File: src/rtl/if_id_queue.sv
// IF/ID decoupling stage: in-order instruction queue
// feeding a registered decode-side output.
module if_id_queue #(
  parameter int WORD_BITWIDTH = 32,
  parameter int DEPTH = 4,
  parameter logic [WORD_BITWIDTH-1:0] NOP_INSN = 32'h00000013
) (
  input  logic                       clk,
  input  logic                       rst,
  input  logic                       flush,
  input  logic                       hazard,
  input  logic                       if_valid,
  output logic                       if_ready,
  input  logic [WORD_BITWIDTH-1:0]   pc,
  input  logic [WORD_BITWIDTH-1:0]   instruction,
  output logic                       id_valid,
  output logic [WORD_BITWIDTH-1:0]   id_wt_pc,
  output logic [WORD_BITWIDTH-1:0]   id_instruction,
  output logic [$clog2(DEPTH+1)-1:0] occupancy
);

  localparam int PW = $clog2(DEPTH);
  localparam int CW = $clog2(DEPTH+1);
  localparam logic [CW-1:0] FULL = CW'(DEPTH);

  typedef logic [WORD_BITWIDTH-1:0] word_t;

  word_t         pc_mem  [DEPTH];
  word_t         ins_mem [DEPTH];
  logic [PW-1:0] rd_ptr;
  logic [PW-1:0] wr_ptr;
  logic [CW-1:0] count;

  logic push;
  logic advance;
  logic empty;
  logic pop;
  logic write;

  assign empty    = (count == '0);
  assign if_ready = (count != FULL);
  assign push     = if_valid & if_ready & ~flush;
  assign advance  = ~hazard & ~flush;
  assign pop      = advance & ~empty;
  // an empty queue with a moving output bypasses storage
  assign write    = push & ~(advance & empty);

  assign occupancy = count;

  always_ff @(posedge clk) begin
    if (!rst && write) begin
      pc_mem[wr_ptr]  <= pc;
      ins_mem[wr_ptr] <= instruction;
    end
  end

  always_ff @(posedge clk) begin
    if (rst || flush) begin
      rd_ptr <= '0;
      wr_ptr <= '0;
      count  <= '0;
    end else begin
      if (write) wr_ptr <= wr_ptr + 1'b1;
      if (pop)   rd_ptr <= rd_ptr + 1'b1;
      count <= count + CW'(write) - CW'(pop);
    end
  end

  always_ff @(posedge clk) begin
    if (rst || flush) begin
      id_valid       <= 1'b0;
      id_wt_pc       <= '0;
      id_instruction <= NOP_INSN;
    end else if (advance) begin
      if (!empty) begin
        id_valid       <= 1'b1;
        id_wt_pc       <= pc_mem[rd_ptr];
        id_instruction <= ins_mem[rd_ptr];
      end else if (push) begin
        id_valid       <= 1'b1;
        id_wt_pc       <= pc;
        id_instruction <= instruction;
      end else begin
        id_valid       <= 1'b0;
        id_wt_pc       <= '0;
        id_instruction <= NOP_INSN;
      end
    end
  end

  a_count_bound: assert property (
    @(posedge clk) disable iff (rst) count <= FULL
  );

endmodule

File: config.mk
export PLATFORM = ihp-sg13g2
export DESIGN_NAME = if_id_queue
export DESIGN_NICKNAME = d
export VERILOG_FILES = /design/src/rtl/if_id_queue.sv
export SDC_FILE = /design/constraint.sdc
export NUM_CORES = 1
export LEC_CHECK = 0
export BUFFER_PORTS_ARGS = -buffer_cell sg13g2_buf_4
export CAP_MARGIN = 25
export CORE_ASPECT_RATIO = 1.4
export CORE_MARGIN = 20
export CORE_UTILIZATION = 64
export CTS_CLUSTER_DIAMETER = 50
export DETAILED_ROUTE_END_ITERATION = 8
export HOLD_SLACK_MARGIN = 0.12
export PLACE_DENSITY = 0.91
export SYNTH_ARGS = -nofsm -noshare
export SYNTH_HDL_FRONTEND = slang
export SYNTH_SLANG_ARGS = --single-unit
File: constraint.sdc
create_clock -name clk -period 1.9 [get_ports clk]
set_clock_uncertainty 0.2 [all_clocks]
set_input_delay 0.285 -clock clk [delete_from_list [all_inputs] [get_ports clk]]
set_output_delay 0.285 -clock clk [all_outputs]
set_load 0.005 [all_outputs]
# Word level (Yosys, flattened, before mapping)

Memories as Yosys holds them, arrays and structs flattened. A register that Yosys moved wholly into a read port is not among the register bits.
Index checks and enable logic that the tools add are counted.

Flip-flop bits (word level): 72
Memory bits (writable): 256
Bits of input ports: 69
Output and inout bits: 69
Logic and storage cells: 39
Memories kept: 2

Add/subtract/negate cells: 4
Eq/ne operators: 1
Multiplexer cells: 12
Bitwise logic cells: 10
Reduce and logical (&&, ||, !) cells: 4

Memories:

| memory  | depth | bits a word | rd ports | clocked after Yosys merged registers in | write ports | RTL line | text |
|---|---|---|---|---|---|---|---|
| ins_mem | 4     | 32          | 1        | 1                                       | 1           | 29       | `word_t ins_mem [DEPTH];` |
| pc_mem  | 4     | 32          | 1        | 1                                       | 1           | 28       | `word_t pc_mem [DEPTH];` |

Operators with widths:

| cell                                                           | number |
|---|---|
| 32-bit 2-to-1 mux                                              | 4 |
| 2-bit 2-to-1 mux                                               | 4 |
| 1-bit bitwise AND                                              | 6 |
| 2-bit by 1-bit adder with 2-bit output (second input constant) | 2 |
| 1-bit 2-to-1 mux                                               | 4 |
| 1-bit inverter                                                 | 4 |
| 3-bit by 1-bit adder with 3-bit output                         | 1 |
| 3-bit logical NOT                                              | 1 |
| 3-bit inequality test (second input constant)                  | 1 |
| 3-bit by 1-bit subtractor with 3-bit output                    | 1 |
| 1-bit logical AND                                              | 1 |
| 1-bit logical NOT                                              | 1 |
| 1-bit logical OR                                               | 1 |

# Longest topological paths before layout

Gate-level depths: netlist of run 1.

Depth in word-level cells: 8
Gate-level depth with buffers: 8
Gate-level depth less buffers: 4

# Worst setup path after synthesis of run 1

Ideal clock, no wire load.

Kind: input to register
From: input if_valid
To: memory ins_mem[3][0] in the netlist's numbering
Setup time: 0.122 ns
Arrival time: 1.111 ns
Required time: 1.578 ns
Setup slack: 0.467 ns
Cell stages on the path: 8
Path buffers: 4
Path through: buf_8 > nor2b_2 > o21ai_1 > buf_4 > nor4_2 > buf_8 > buf_16 > mux2_1

Cells in the longest elaborated chain, start to end: 6

Ends and longest elaborated chain:

| element                                | RTL line | text |
|---|---|---|
| start, declared                        | 12       | `input logic if_valid,` |
| 1-bit bitwise AND (2 in series)        | 42       | `assign push = if_valid & if_ready & ~flush;` |
| 1-bit bitwise AND                      | 46       | `assign write = push & ~(advance & empty);` |
| 1-bit logical AND                      | 51       | `if (!rst && write) begin` |
| 1-bit 2-to-1 mux                       | 51       |  |
| 1-bit 2-to-1 mux (implied by the code) | 53       | `ins_mem[wr_ptr] <= instruction;` |
| end, declared                          | 29       |  |

No other way between the ends.

# Final worst setup path of run 1

From: register count[2], in the netlist occupancy[2]
To: memory ins_mem[1][21] in the netlist's numbering

Cells in the longest elaborated chain, start to end: 7
Elaborated cells on any way between the ends: 10
Classes of those cells: 1 x eq/ne; 2 x mux; 5 x bitwise; 2 x reduce/logical

Ends and longest elaborated chain:

| element                                                    | RTL line | text |
|---|---|---|
| start, declared                                            | 32       | `logic [CW-1:0] count;` |
| start signal, assigned                                     | 65       | `count <= count + CW'(write) - CW'(pop);` |
| 3-bit inequality test or 3-bit logical NOT (tied branches) | 41, 40   |  |
| 1-bit bitwise AND (on tied branches)                       | 42, 46   |  |
| 1-bit bitwise AND or 1-bit inverter (tied branches)        | 42, 46   |  |
| 1-bit bitwise AND *                                        | 46       |  |
| 1-bit logical AND *                                        | 51       |  |
| 1-bit 2-to-1 mux *                                         | 51       |  |
| 1-bit 2-to-1 mux (implied by the code) *                   | 53       |  |

Every way passes the cells marked *; elsewhere a longest branch is shown, timed or not.

==> results.py, run 1 <==
metrics = {
    "worst_hold_path": {
        "hp-class": "register to register",
        "hp-start": "id_wt_pc[12]",
    },
    "clock_network": {
        "cts_buffers": 51,
        "clk_latency_ps": 320,
        "cts.sinks": 330,
        "clk_pin_slew_ps": 30,
        "cts-root-buf": "buf_8",
        "clockBufferDepth": 3,
        "cts_setup_buffers": 0,
        "cts_tree": "built",
        "ctsHtreeMaxLevel": 3,
    },
    "setup_path": {
        "cp.arrival_ps": 1830,
        "required_ps": 1900,
        "r2r-start": "occupancy[2]",
        "critical_path_class": "register to register",
        "worst_setup_path_start_kind": "register",
        "critPathLaunch": "occupancy[2]",
        "cp-end-kind": "register",
        "cp_max_fo": 8,
    },
    "routing": {
        "ant_nets": 0,
        "via_count": 10784,
        "post_drt_wl_per_cell_um": 34.52,
        "via_per_inst": 6.292,
        "drt_wl_total_um": 59160,
        "first_pass_iters": 4,
        "drt_iter0_drc": 737,
        "drc": 0,
    },
    "finish": {
        "fillCellCount": 1182,
        "diodes": 0,
        "syn2layout_area_growth_pct": 28.90,
        "drive_gt1_share_pct": 14.82,
        "final-instance-count-excl-fill": 1714,
        "layout_common_cells": "dfrbpq_1, tiehi, mux2_1",
        "utilization_pct": 84.63,
        "final_nets": 1776,
    },
    "sta": {
        "maxSlewHeadroom_pct": 82.61,
        "worst_pin_slew_ps": 436.1,
        "fin_setup_tns_ps": 0,
        "hold_viol": 0,
        "drv_fanout": 0,
        "fin_crit_ps": 1828,
        "fmax_mhz": 547.0,
        "timing.final.crit_share_pct": 96.21,
        "setup_viol": 0,
        "hold_ws_ps": 111.9,
        "drv_slew": 0,
        "setup_ws_ps": 71.95,
    },
    "synth": {
        "synth_ff_type": "dfrbpq_1",
        "syn_area_sq_um": 27980,
        "ys_seq_area_share_pct": 57.78,
        "synth_top_area_share_pct": 57.78,
        "yosys_warnings": 1,
        "ys_top_cells_by_area": "dfrbpq_1, mux2_1, mux4_1",
        "synth-seq-cells": 330,
        "yosysUniqueCellTypes": 33,
        "yosysTopAreaCell": "dfrbpq_1",
        "syn_inst": 1019,
        "synth_area_per_cell_sq_um": 27.46,
    },
    "placed_design": {
        "dp_hpwl_um": 38760,
        "port_buffers": 137,
        "dp_slack_ps": -31.73,
        "routabilityCongestion": 0.5288,
        "dp_cells": 1545,
    },
    "floorplan": {
        "taps": 0,
        "initial_core_util_pct": 65.65,
        "core_area_sq_um": 42620,
        "die_h_um": 287.4,
        "die-area_sq_um": 62280,
        "io-pin-count": 138,
        "die_width_um": 216.7,
        "num_rows": 64,
    },
    "run": {
        "maxCapViolations": 0,
    },
    "grt": {
        "grt_pass1_vias": 11326,
        "grt_max_degree": 9,
        "track_usage_pct": 12.58,
        "antenna_found_initial": 0,
        "grt_pass1_wl_um": 89340,
        "grt_overflow_total": 0,
    },
    "pwr": {
        "powerDensity_nw_per_um2": 496.1,
        "ir_drop_mv": 7.263,
        "p_leak_nw": 759.1,
    },
    "status": {
        "outcome": "finished clean",
    },
}
-- synthesized netlist by cell type (all sizes together) (4+ instances only) --
| library cell | instances |
|---|---|
| dfrbpq | 330 |
| mux2 | 256 |
| buf | 88 |
| mux4 | 64 |
| a221oi | 62 |
| nor2b | 41 |
| nor3 | 39 |
| a21oi | 31 |
| inv | 29 |
| and3 | 27 |
| nor2 | 13 |
| o21ai | 10 |
| nor4 | 5 |
| or2 | 4 |
-- flip-flops by register name (all words and copies together), names as in the netlist, named ones only --
| register | flops |
|---|---|
| ins_mem | 128 |
| rd_ptr | 2 |
| wr_ptr | 2 |
| id_valid | 1 |
| id_wt_pc | 32 |
| id_instruction | 32 |
| pc_mem | 128 |
| occupancy | 3 |
-- power breakdown --
group | internal, mW | switching, mW
Combinational | 0.868 | 0.554
Clock | 4.04 | 2.08
Sequential | 10.1 | 0.223
Total | 15.0 | 2.85
-- worst max-delay path: stages, from the launching register on --
cell and delay [ps]:
dfrbpq_1 240, nor2b_1 120, o21ai_1 80, buf_2 130, nor4_2 120, buf_2 180, buf_2 110, buf_1 280
mux2_1 240
-- final timing paths --
path | to | slack (ps) | cells after the start
max | ins_mem[1][21] | 70 | 8
min | id_wt_pc[12] | 110 | 2
max reg2reg | ins_mem[1][21] | 70 | 8
min reg2reg | id_wt_pc[12] | 110 | 2
-- metal layers --
metal   wire length (um)  track usage, %
Metal2             33980           35.71
Metal3             21750           16.04
Metal4              3427           1.250
Metal5                 8               0
-- layout make-up --
class / instances / area (sq um) / area share, %
clock buffer: 58 / 2413 / 6.691
clock inverter: 2 / 12.70 / 0.03522
inverter: 29 / 157.9 / 0.4377
multi-input combinational: 571 / 9878 / 27.39
sequential: 330 / 16170 / 44.83
tie: 330 / 2395 / 6.641
timing repair buffer: 394 / 5042 / 13.98
-- kinds of logic (layout without fill, tap and decap cells) --
| logic type | Yosys count | count (layout) | share of synthesized area (%) |
|---|---|---|---|
| buffers and inverters | 117 | 483 | 6.887 |
| and+or+nand+nor | 143 | 143 | 5.195 |
| muxes | 320 | 320 | 25.32 |
| DFF | 330 | 330 | 57.78 |
| xor gates and xnor gates | 4 | 4 | 0.2075 |
| AOI/OAI and AO/OA | 104 | 104 | 4.585 |
| other | 1 | 330 | 0.02594 |
-- timing repair --
item                                    in CTS  in global routing
hold buffers                               109                  0
endpoints found under the hold margin      320                  0
gates resized for setup                      0                  1
endpoints found under the setup margin       0                  1
-- through the flow --
step	instance area [sq um]	power [mW]
after floorplan	30370	11.15
after global placement	31850	11.51
after detailed placement	31850	11.57
after CTS	36060	17.79
after global routing	36060	18.25
final	36060	17.89
Note: power is estimated with default switching activity, not from simulation.
==> inputs of run 2 (changes only) <==
--- a/config.mk
+++ b/config.mk
@@ -5,6 +5,7 @@
 export SDC_FILE = /design/constraint.sdc
 export NUM_CORES = 1
 export LEC_CHECK = 0
+export ABC_AREA = 1
 export BUFFER_PORTS_ARGS = -buffer_cell sg13g2_buf_4
 export CAP_MARGIN = 25
 export CORE_ASPECT_RATIO = 1.4
==> run 2 against run 1 <==
The run now ends with setup timing unresolved. Via count rose by 76%. Count of clock-buffer cells in the layout rose by 1. Critical path depth rose by 4. Area after synthesis rose by 0.93%. Wire length rose by 70%. Core utilization rose by 5.9 points. Critical path type unchanged. Global-route usage rose by 7.2 points. Non-clock buffer count rose by 221. Die area rose by 0.78%. Worst setup slack got worse by 180 ps. Synthesized cell count rose by 67%.
==> results.py, run 2 <==
metrics = {
    "synth": {
        "yosysUniqueCellTypes": 25,
        "synth_top_area_share_pct": 57.25,
        "synth_compound_area_share_pct": 20.05,
        "synthSimpleGateAreaFrac_pct": 13.99,
        "yosysTopAreaCell": "dfrbpq_1",
        "synth_comb_area_leader": "compound AO/OA/AOI/OAI gates",
        "ys_top_cells_by_area": "dfrbpq_1, o21ai_1, nand2_1",
        "synth_area_per_cell_sq_um": 16.60,
        "synth.area.mux_share_pct": 0.1928,
        "synth_ff_type": "dfrbpq_1",
        "ys_seq_area_share_pct": 57.25,
        "syn_inst": 1701,
        "synthXorXnorAreaFrac_pct": 0.1028,
        "synth_most_common_cell": "nand2_1",
        "syn_area_sq_um": 28240,
        "synth-seq-cells": 330,
        "yosys_warnings": 1,
        "synth_commonest_cells": "nand2_1, o21ai_1, dfrbpq_1, a21oi_1, inv_1",
    },
    "routing": {
        "post_drt_wl_per_cell_um": 39.07,
        "wl_metal2_um": 44430,
        "drt_iter0_drc": 2710,
        "wl_metal3_um": 33900,
        "via_per_inst": 7.345,
        "ant_nets": 0,
        "wl_metal4_um": 22080,
        "drt_wl_total_um": 100800,
        "first_pass_iters": 5,
        "via_count": 18951,
        "drc": 0,
    },
    "placed_design": {
        "dp_hpwl_um": 45510,
        "dp_slack_ps": 115.8,
        "routabilityCongestion": 0.5108,
        "port_buffers": 137,
    },
    "clock_network": {
        "ctsHtreeMaxLevel": 3,
        "cts-root-buf": "buf_8",
        "cts.sinks": 330,
        "clk_pin_slew_ps": 30,
        "cts_buffers": 52,
        "clockBufferDepth": 3,
        "clk_latency_ps": 330,
        "cts_tree": "built",
    },
    "finish": {
        "layout_commonest_cell": "nand2_1",
        "diodes": 0,
        "layout_common_cells": "nand2_1, o21ai_1, tiehi",
        "drive_gt1_share_pct": 10.97,
        "final_nets": 2638,
        "syn2layout_area_growth_pct": 39.48,
        "top_regs": "ins_mem: 128 flops, pc_mem: 128 flops",
    },
    "grt": {
        "grt_overflow_total": 0,
        "grt_pass1_vias": 17348,
        "grt_pass1_wl_um": 141000,
        "grt_max_degree": 9,
        "antenna_found_initial": 0,
        "track_usage_pct": 19.75,
    },
    "sta": {
        "hold_ws_ps": 119.8,
        "setup_ws_ps": -107.3,
        "setup_viol": 113,
        "timing.final.crit_share_pct": 105.6,
        "drv_slew": 0,
        "maxSlewHeadroom_pct": 87.15,
        "drv_fanout": 0,
        "hold_viol": 0,
        "fin_crit_ps": 2007,
        "worst_pin_slew_ps": 322.3,
        "fmax_mhz": 498.2,
        "fin_setup_tns_ps": -3802,
    },
    "setup_path": {
        "cp_max_fo": 7,
        "worst_setup_path_start_kind": "register",
        "critical_path_class": "register to register",
        "required_ps": 1880,
        "cp.arrival_ps": 1980,
        "cp-end-kind": "register",
        "r2r_slack_ps": -110,
    },
    "floorplan": {
        "core_area_sq_um": 43520,
        "io-pin-count": 138,
        "die_width_um": 217.5,
        "num_rows": 65,
        "die_h_um": 288.5,
        "die-area_sq_um": 62760,
        "taps": 0,
        "initial_core_util_pct": 64.89,
    },
    "pwr": {
        "ir_drop_mv": 22.40,
        "powerDensity_nw_per_um2": 459.6,
        "totalPowerFinal_mw": 18.10,
        "p_leak_nw": 684.1,
    },
    "worst_hold_path": {
        "hp-class": "register to register",
    },
    "status": {
        "outcome": "finished with violations",
        "violations": "setup timing",
    },
    "run": {
        "maxCapViolations": 0,
    },
}
## run 2: cell types whose count changed in the layout (fill, tap and decap cells not counted), sizes merged, moves of 64 or more
| cell | before | now |
|---|---|---|
| o21ai | 10 | 359 |
| mux4 | 64 | 0 |
| mux2 | 256 | 3 |
| a21oi | 31 | 173 |
| nor2 | 13 | 86 |
| nand2 | 3 | 403 |
| dlygate4sd3 | 109 | 250 |
| inv | 31 | 117 |
| buf | 343 | 424 |
## run 2: power by group
group	total, mW	internal (mW)	switching, mW
combinational	1.49	0.690	0.803
clock	6.46	4.09	2.37
sequential	10.1	9.95	0.200
## run 2: cell families (layout without fill, tap and decap cells)
logic type,Yosys count,count (layout)
other,1,330
muxes,3,3
AOI/OAI and AO/OA,596,596
buffers and inverters,241,791
DFF,330,330
and+or+nand+nor,528,528
xor gates and xnor gates,2,2
## run 2: what timing repair did
item / 4_1_cts / 5_1_grt
pin swaps: 0 / 15
hold endpoints to repair: 322 / 2
resized for setup: 1 / 52
hold buffers: 249 / 2
endpoints found under the setup margin: 4 / 260
setup buffers: 2 / 10
## run 2: cell type report
type	count	area (sq um)
clock buffers	59	2437
fillers	966	4131
flip-flops and latches	330	16170
multi-input cells	1129	9703
repair buffers	615	8034
clock inverters	6	36.29
tie cells	330	2395
inverters	111	609.6
## run 2: path summary, 6_finish.rpt
check	startpoint	endpoint	depth (start not counted)
worst min-delay path	ins_mem[2][5]	ins_mem[2][5]	2
worst max register to register	occupancy[0]	ins_mem[2][13]	12
worst max-delay path	occupancy[0]	ins_mem[2][13]	12
worst min register to register	ins_mem[2][5]	ins_mem[2][5]	2
## run 2: critical path, stage by stage (launching register included)
cell and delay [ps]:
dfrbpq_2 220, nor2_2 140, nand2_2 140, nand2_2 90
nor2_2 60, o21ai_1 110, nor2_2 140, nand2_2 70
buf_4 120, buf_2 140, buf_1 180, nand2_1 150
o21ai_1 100
## run 2: metal layers
metal	GRT usage (%)	up-vias	share of wire [%]
Metal2	52.80	8914	44
Metal5	0	-	0.39
Metal3	22.82	2520	34
Metal1	-	7403	-
Metal4	7.730	114	22
## run 2: per-stage QoR
step | cell area [sq um] | util (%) | instances
final | 39390 | 90.51 | 2580
after global routing | 39390 | 90.51 | 2580
after global placement | 32570 | 74.85 | 2254
after CTS | 39130 | 89.93 | 2570
after detailed placement | 32570 | 74.85 | 2254
after floorplan | 30630 | - | 2030
==> inputs of run 3 (changes only) <==
--- a/config.mk
+++ b/config.mk
@@ -12,9 +12,11 @@
 export CORE_MARGIN = 20
 export CORE_UTILIZATION = 64
 export CTS_CLUSTER_DIAMETER = 50
+export CTS_CLUSTER_SIZE = 4
 export DETAILED_ROUTE_END_ITERATION = 8
 export HOLD_SLACK_MARGIN = 0.12
 export PLACE_DENSITY = 0.91
+export SETUP_SLACK_MARGIN = 0.1
 export SYNTH_ARGS = -nofsm -noshare
 export SYNTH_HDL_FRONTEND = slang
 export SYNTH_SLANG_ARGS = --single-unit
==> run 3 against run 2 <==
The run ends with fanout limit, setup timing unresolved. Power grew 33%. Worst setup slack worse by 120 ps. Via count up 12%. Clock power increased by 89%. Wire length rose by 30%. Design area up 7.0%. Die area stayed put. Combinational power increased by 5%. Sequential power barely moved. First-iteration DRC count increased by 46%. Critical path depth rose by 2. Global-route usage grew 2.8 points. Critical path type is now input port to register. Highest routed layer unchanged.
==> results.py, run 3 (synthesis results as in run 2) <==
metrics = {
    "status": {
        "outcome": "finished with violations",
        "violations": "fanout limit, setup timing",
    },
    "placed_design": {
        "dp_cells": 2254,
        "routabilityCongestion": 0.5108,
        "dp_hpwl_um": 45510,
        "port_buffers": 137,
        "place_area_sq_um": 32570,
    },
    "clock_network": {
        "cts_tree": "built",
        "cts.sinks": 330,
        "clockBufferDepth": 3,
        "ctsHtreeMaxLevel": 4,
        "clk_latency_ps": 430,
        "clk_pin_slew_ps": 20,
        "cts_buffers": 100,
        "cts-root-buf": "buf_8",
    },
    "setup_path": {
        "cp_max_fo": 7,
        "worst_setup_path_start_kind": "input port",
        "cp-end-kind": "register",
        "required_ps": 1980,
        "cp.arrival_ps": 2200,
        "critical_path_class": "input port to register",
    },
    "routing": {
        "ant_nets": 0,
        "wl_metal4_um": 38150,
        "first_pass_iters": 6,
        "wl_metal2_um": 48750,
        "via_count": 21230,
        "drc": 0,
        "wl_metal3_um": 41900,
        "drt_wl_total_um": 131000,
        "via_per_inst": 8.150,
        "post_drt_wl_per_cell_um": 50.29,
        "drt_iter0_drc": 3957,
    },
    "sta": {
        "maxSlewHeadroom_pct": 86.83,
        "fmax_mhz": 470.9,
        "setup_viol": 231,
        "hold_ws_ps": 114.3,
        "timing.final.crit_share_pct": 111.8,
        "rsz0062_at_grt": "true",
        "fin_setup_tns_ps": -22030,
        "fin_crit_ps": 2124,
        "setup_ws_ps": -223.7,
        "hold_viol": 0,
        "drv_fanout": 1,
        "drv_slew": 0,
        "worst_pin_slew_ps": 330.3,
    },
    "grt": {
        "grt_pass1_vias": 18306,
        "grt_overflow_total": 0,
        "track_usage_pct": 22.59,
        "antenna_found_initial": 0,
        "grt_max_degree": 17,
        "grt_pass1_wl_um": 157200,
    },
    "finish": {
        "layout_common_cells": "nand2_1, o21ai_1, tiehi",
        "final_nets": 2662,
        "multiInputGateArea_sq_um": 9740,
        "final_area_sq_um": 42140,
        "layout_commonest_cell": "nand2_1",
        "ff_latch_area_sq_um": 16180,
        "diodes": 0,
        "top_regs": "ins_mem: 128 flops, pc_mem: 128 flops",
        "fillCellCount": 498,
        "syn2layout_area_growth_pct": 49.25,
        "final-instance-count-excl-fill": 2605,
        "drive_gt1_share_pct": 15.47,
    },
    "floorplan": {
        "die-area_sq_um": 62760,
        "io-pin-count": 138,
        "taps": 0,
        "die_h_um": 288.5,
        "initial_core_util_pct": 64.89,
        "die_width_um": 217.5,
        "num_rows": 65,
        "core_area_sq_um": 43520,
    },
    "pwr": {
        "p_leak_nw": 650.8,
        "powerDensity_nw_per_um2": 570.1,
        "totalPowerFinal_mw": 24.03,
        "ir_drop_mv": 12.50,
    },
    "worst_hold_path": {
        "hp-class": "register to register",
    },
    "run": {
        "maxCapViolations": 0,
    },
}
[run 3: changes by cell type in the layout (fill, tap and decap cells not counted), moves of 5 or more]
cell,previous run,this run
buf_16,48,116
dlygate4sd3_1,250,186
buf_8,18,42
buf_4,153,169
buf_1,162,147
nand2_1,395,387
nand2_2,8,16
inv_1,112,107
[run 3: path summary, 6_finish.rpt]
path | from | to | slack [ps] | cells past startpoint
worst max-delay path | if_valid | ins_mem[3][22] | -220 | 14
worst min-delay path | ins_mem[1][24] | ins_mem[1][24] | 110 | 2
worst max register to register | occupancy[0] | ins_mem[3][22] | -200 | 14
worst min register to register | ins_mem[1][24] | ins_mem[1][24] | 110 | 2
[run 3: final cells by class]
type | count | area share, %
Sequential cell | 330 | 38.38
Timing Repair Buffer | 591 | 19.23
Multi-Input combinational cell | 1129 | 23.11
Tie cell | 330 | 5.683
Clock inverter | 1 | 0.01722
Clock buffer | 113 | 12.11
Inverter | 111 | 1.468
[run 3: power breakdown]
group	switching [mW]	total [mW]	internal [mW]
clock network	3.68	12.2	8.57
logic	0.957	1.57	0.608
registers	0.250	10.2	9.96
[run 3: critical path: stages]
cell           delay [ps]
dlygate4sd3_1         390
buf_4                 130
nand2_2                80
nor2_2                110
o21ai_1               110
buf_2                 120
buf_1                  80
nor2_2                130
nand2_2               190
buf_8                 130
buf_8                  90
buf_1                 130
nand2_1               110
o21ai_1               110
[run 3: timing repair]
| item | in CTS | in global routing |
|---|---|---|
| gates resized for setup | 26 | 180 |
| pin swaps | 6 | 46 |
| setup buffers | 20 | 31 |
| hold buffers | 185 | 1 |
| endpoints found under the hold margin | 324 | 1 |
| endpoints found under the setup margin | 173 | 271 |
[run 3: stage by stage]
stage | util (%) | setup WS, ps
2_1_floorplan | - | 479.2
3_3_place_gp | 74.85 | 173.0
3_5_place_dp | 74.85 | 115.8
4_1_cts | 94.01 | 87.76
5_1_grt | 96.84 | -166.2
6_report | 96.84 | -223.7
[run 3: routing by layer]
layer	track usage, %	part of all wire (%)	up-vias
Metal1	-	-	7454
Metal2	57.38	37	9673
Metal3	26.19	32	3670
Metal4	11.70	29	433
Metal5	0.02198	1.7	-
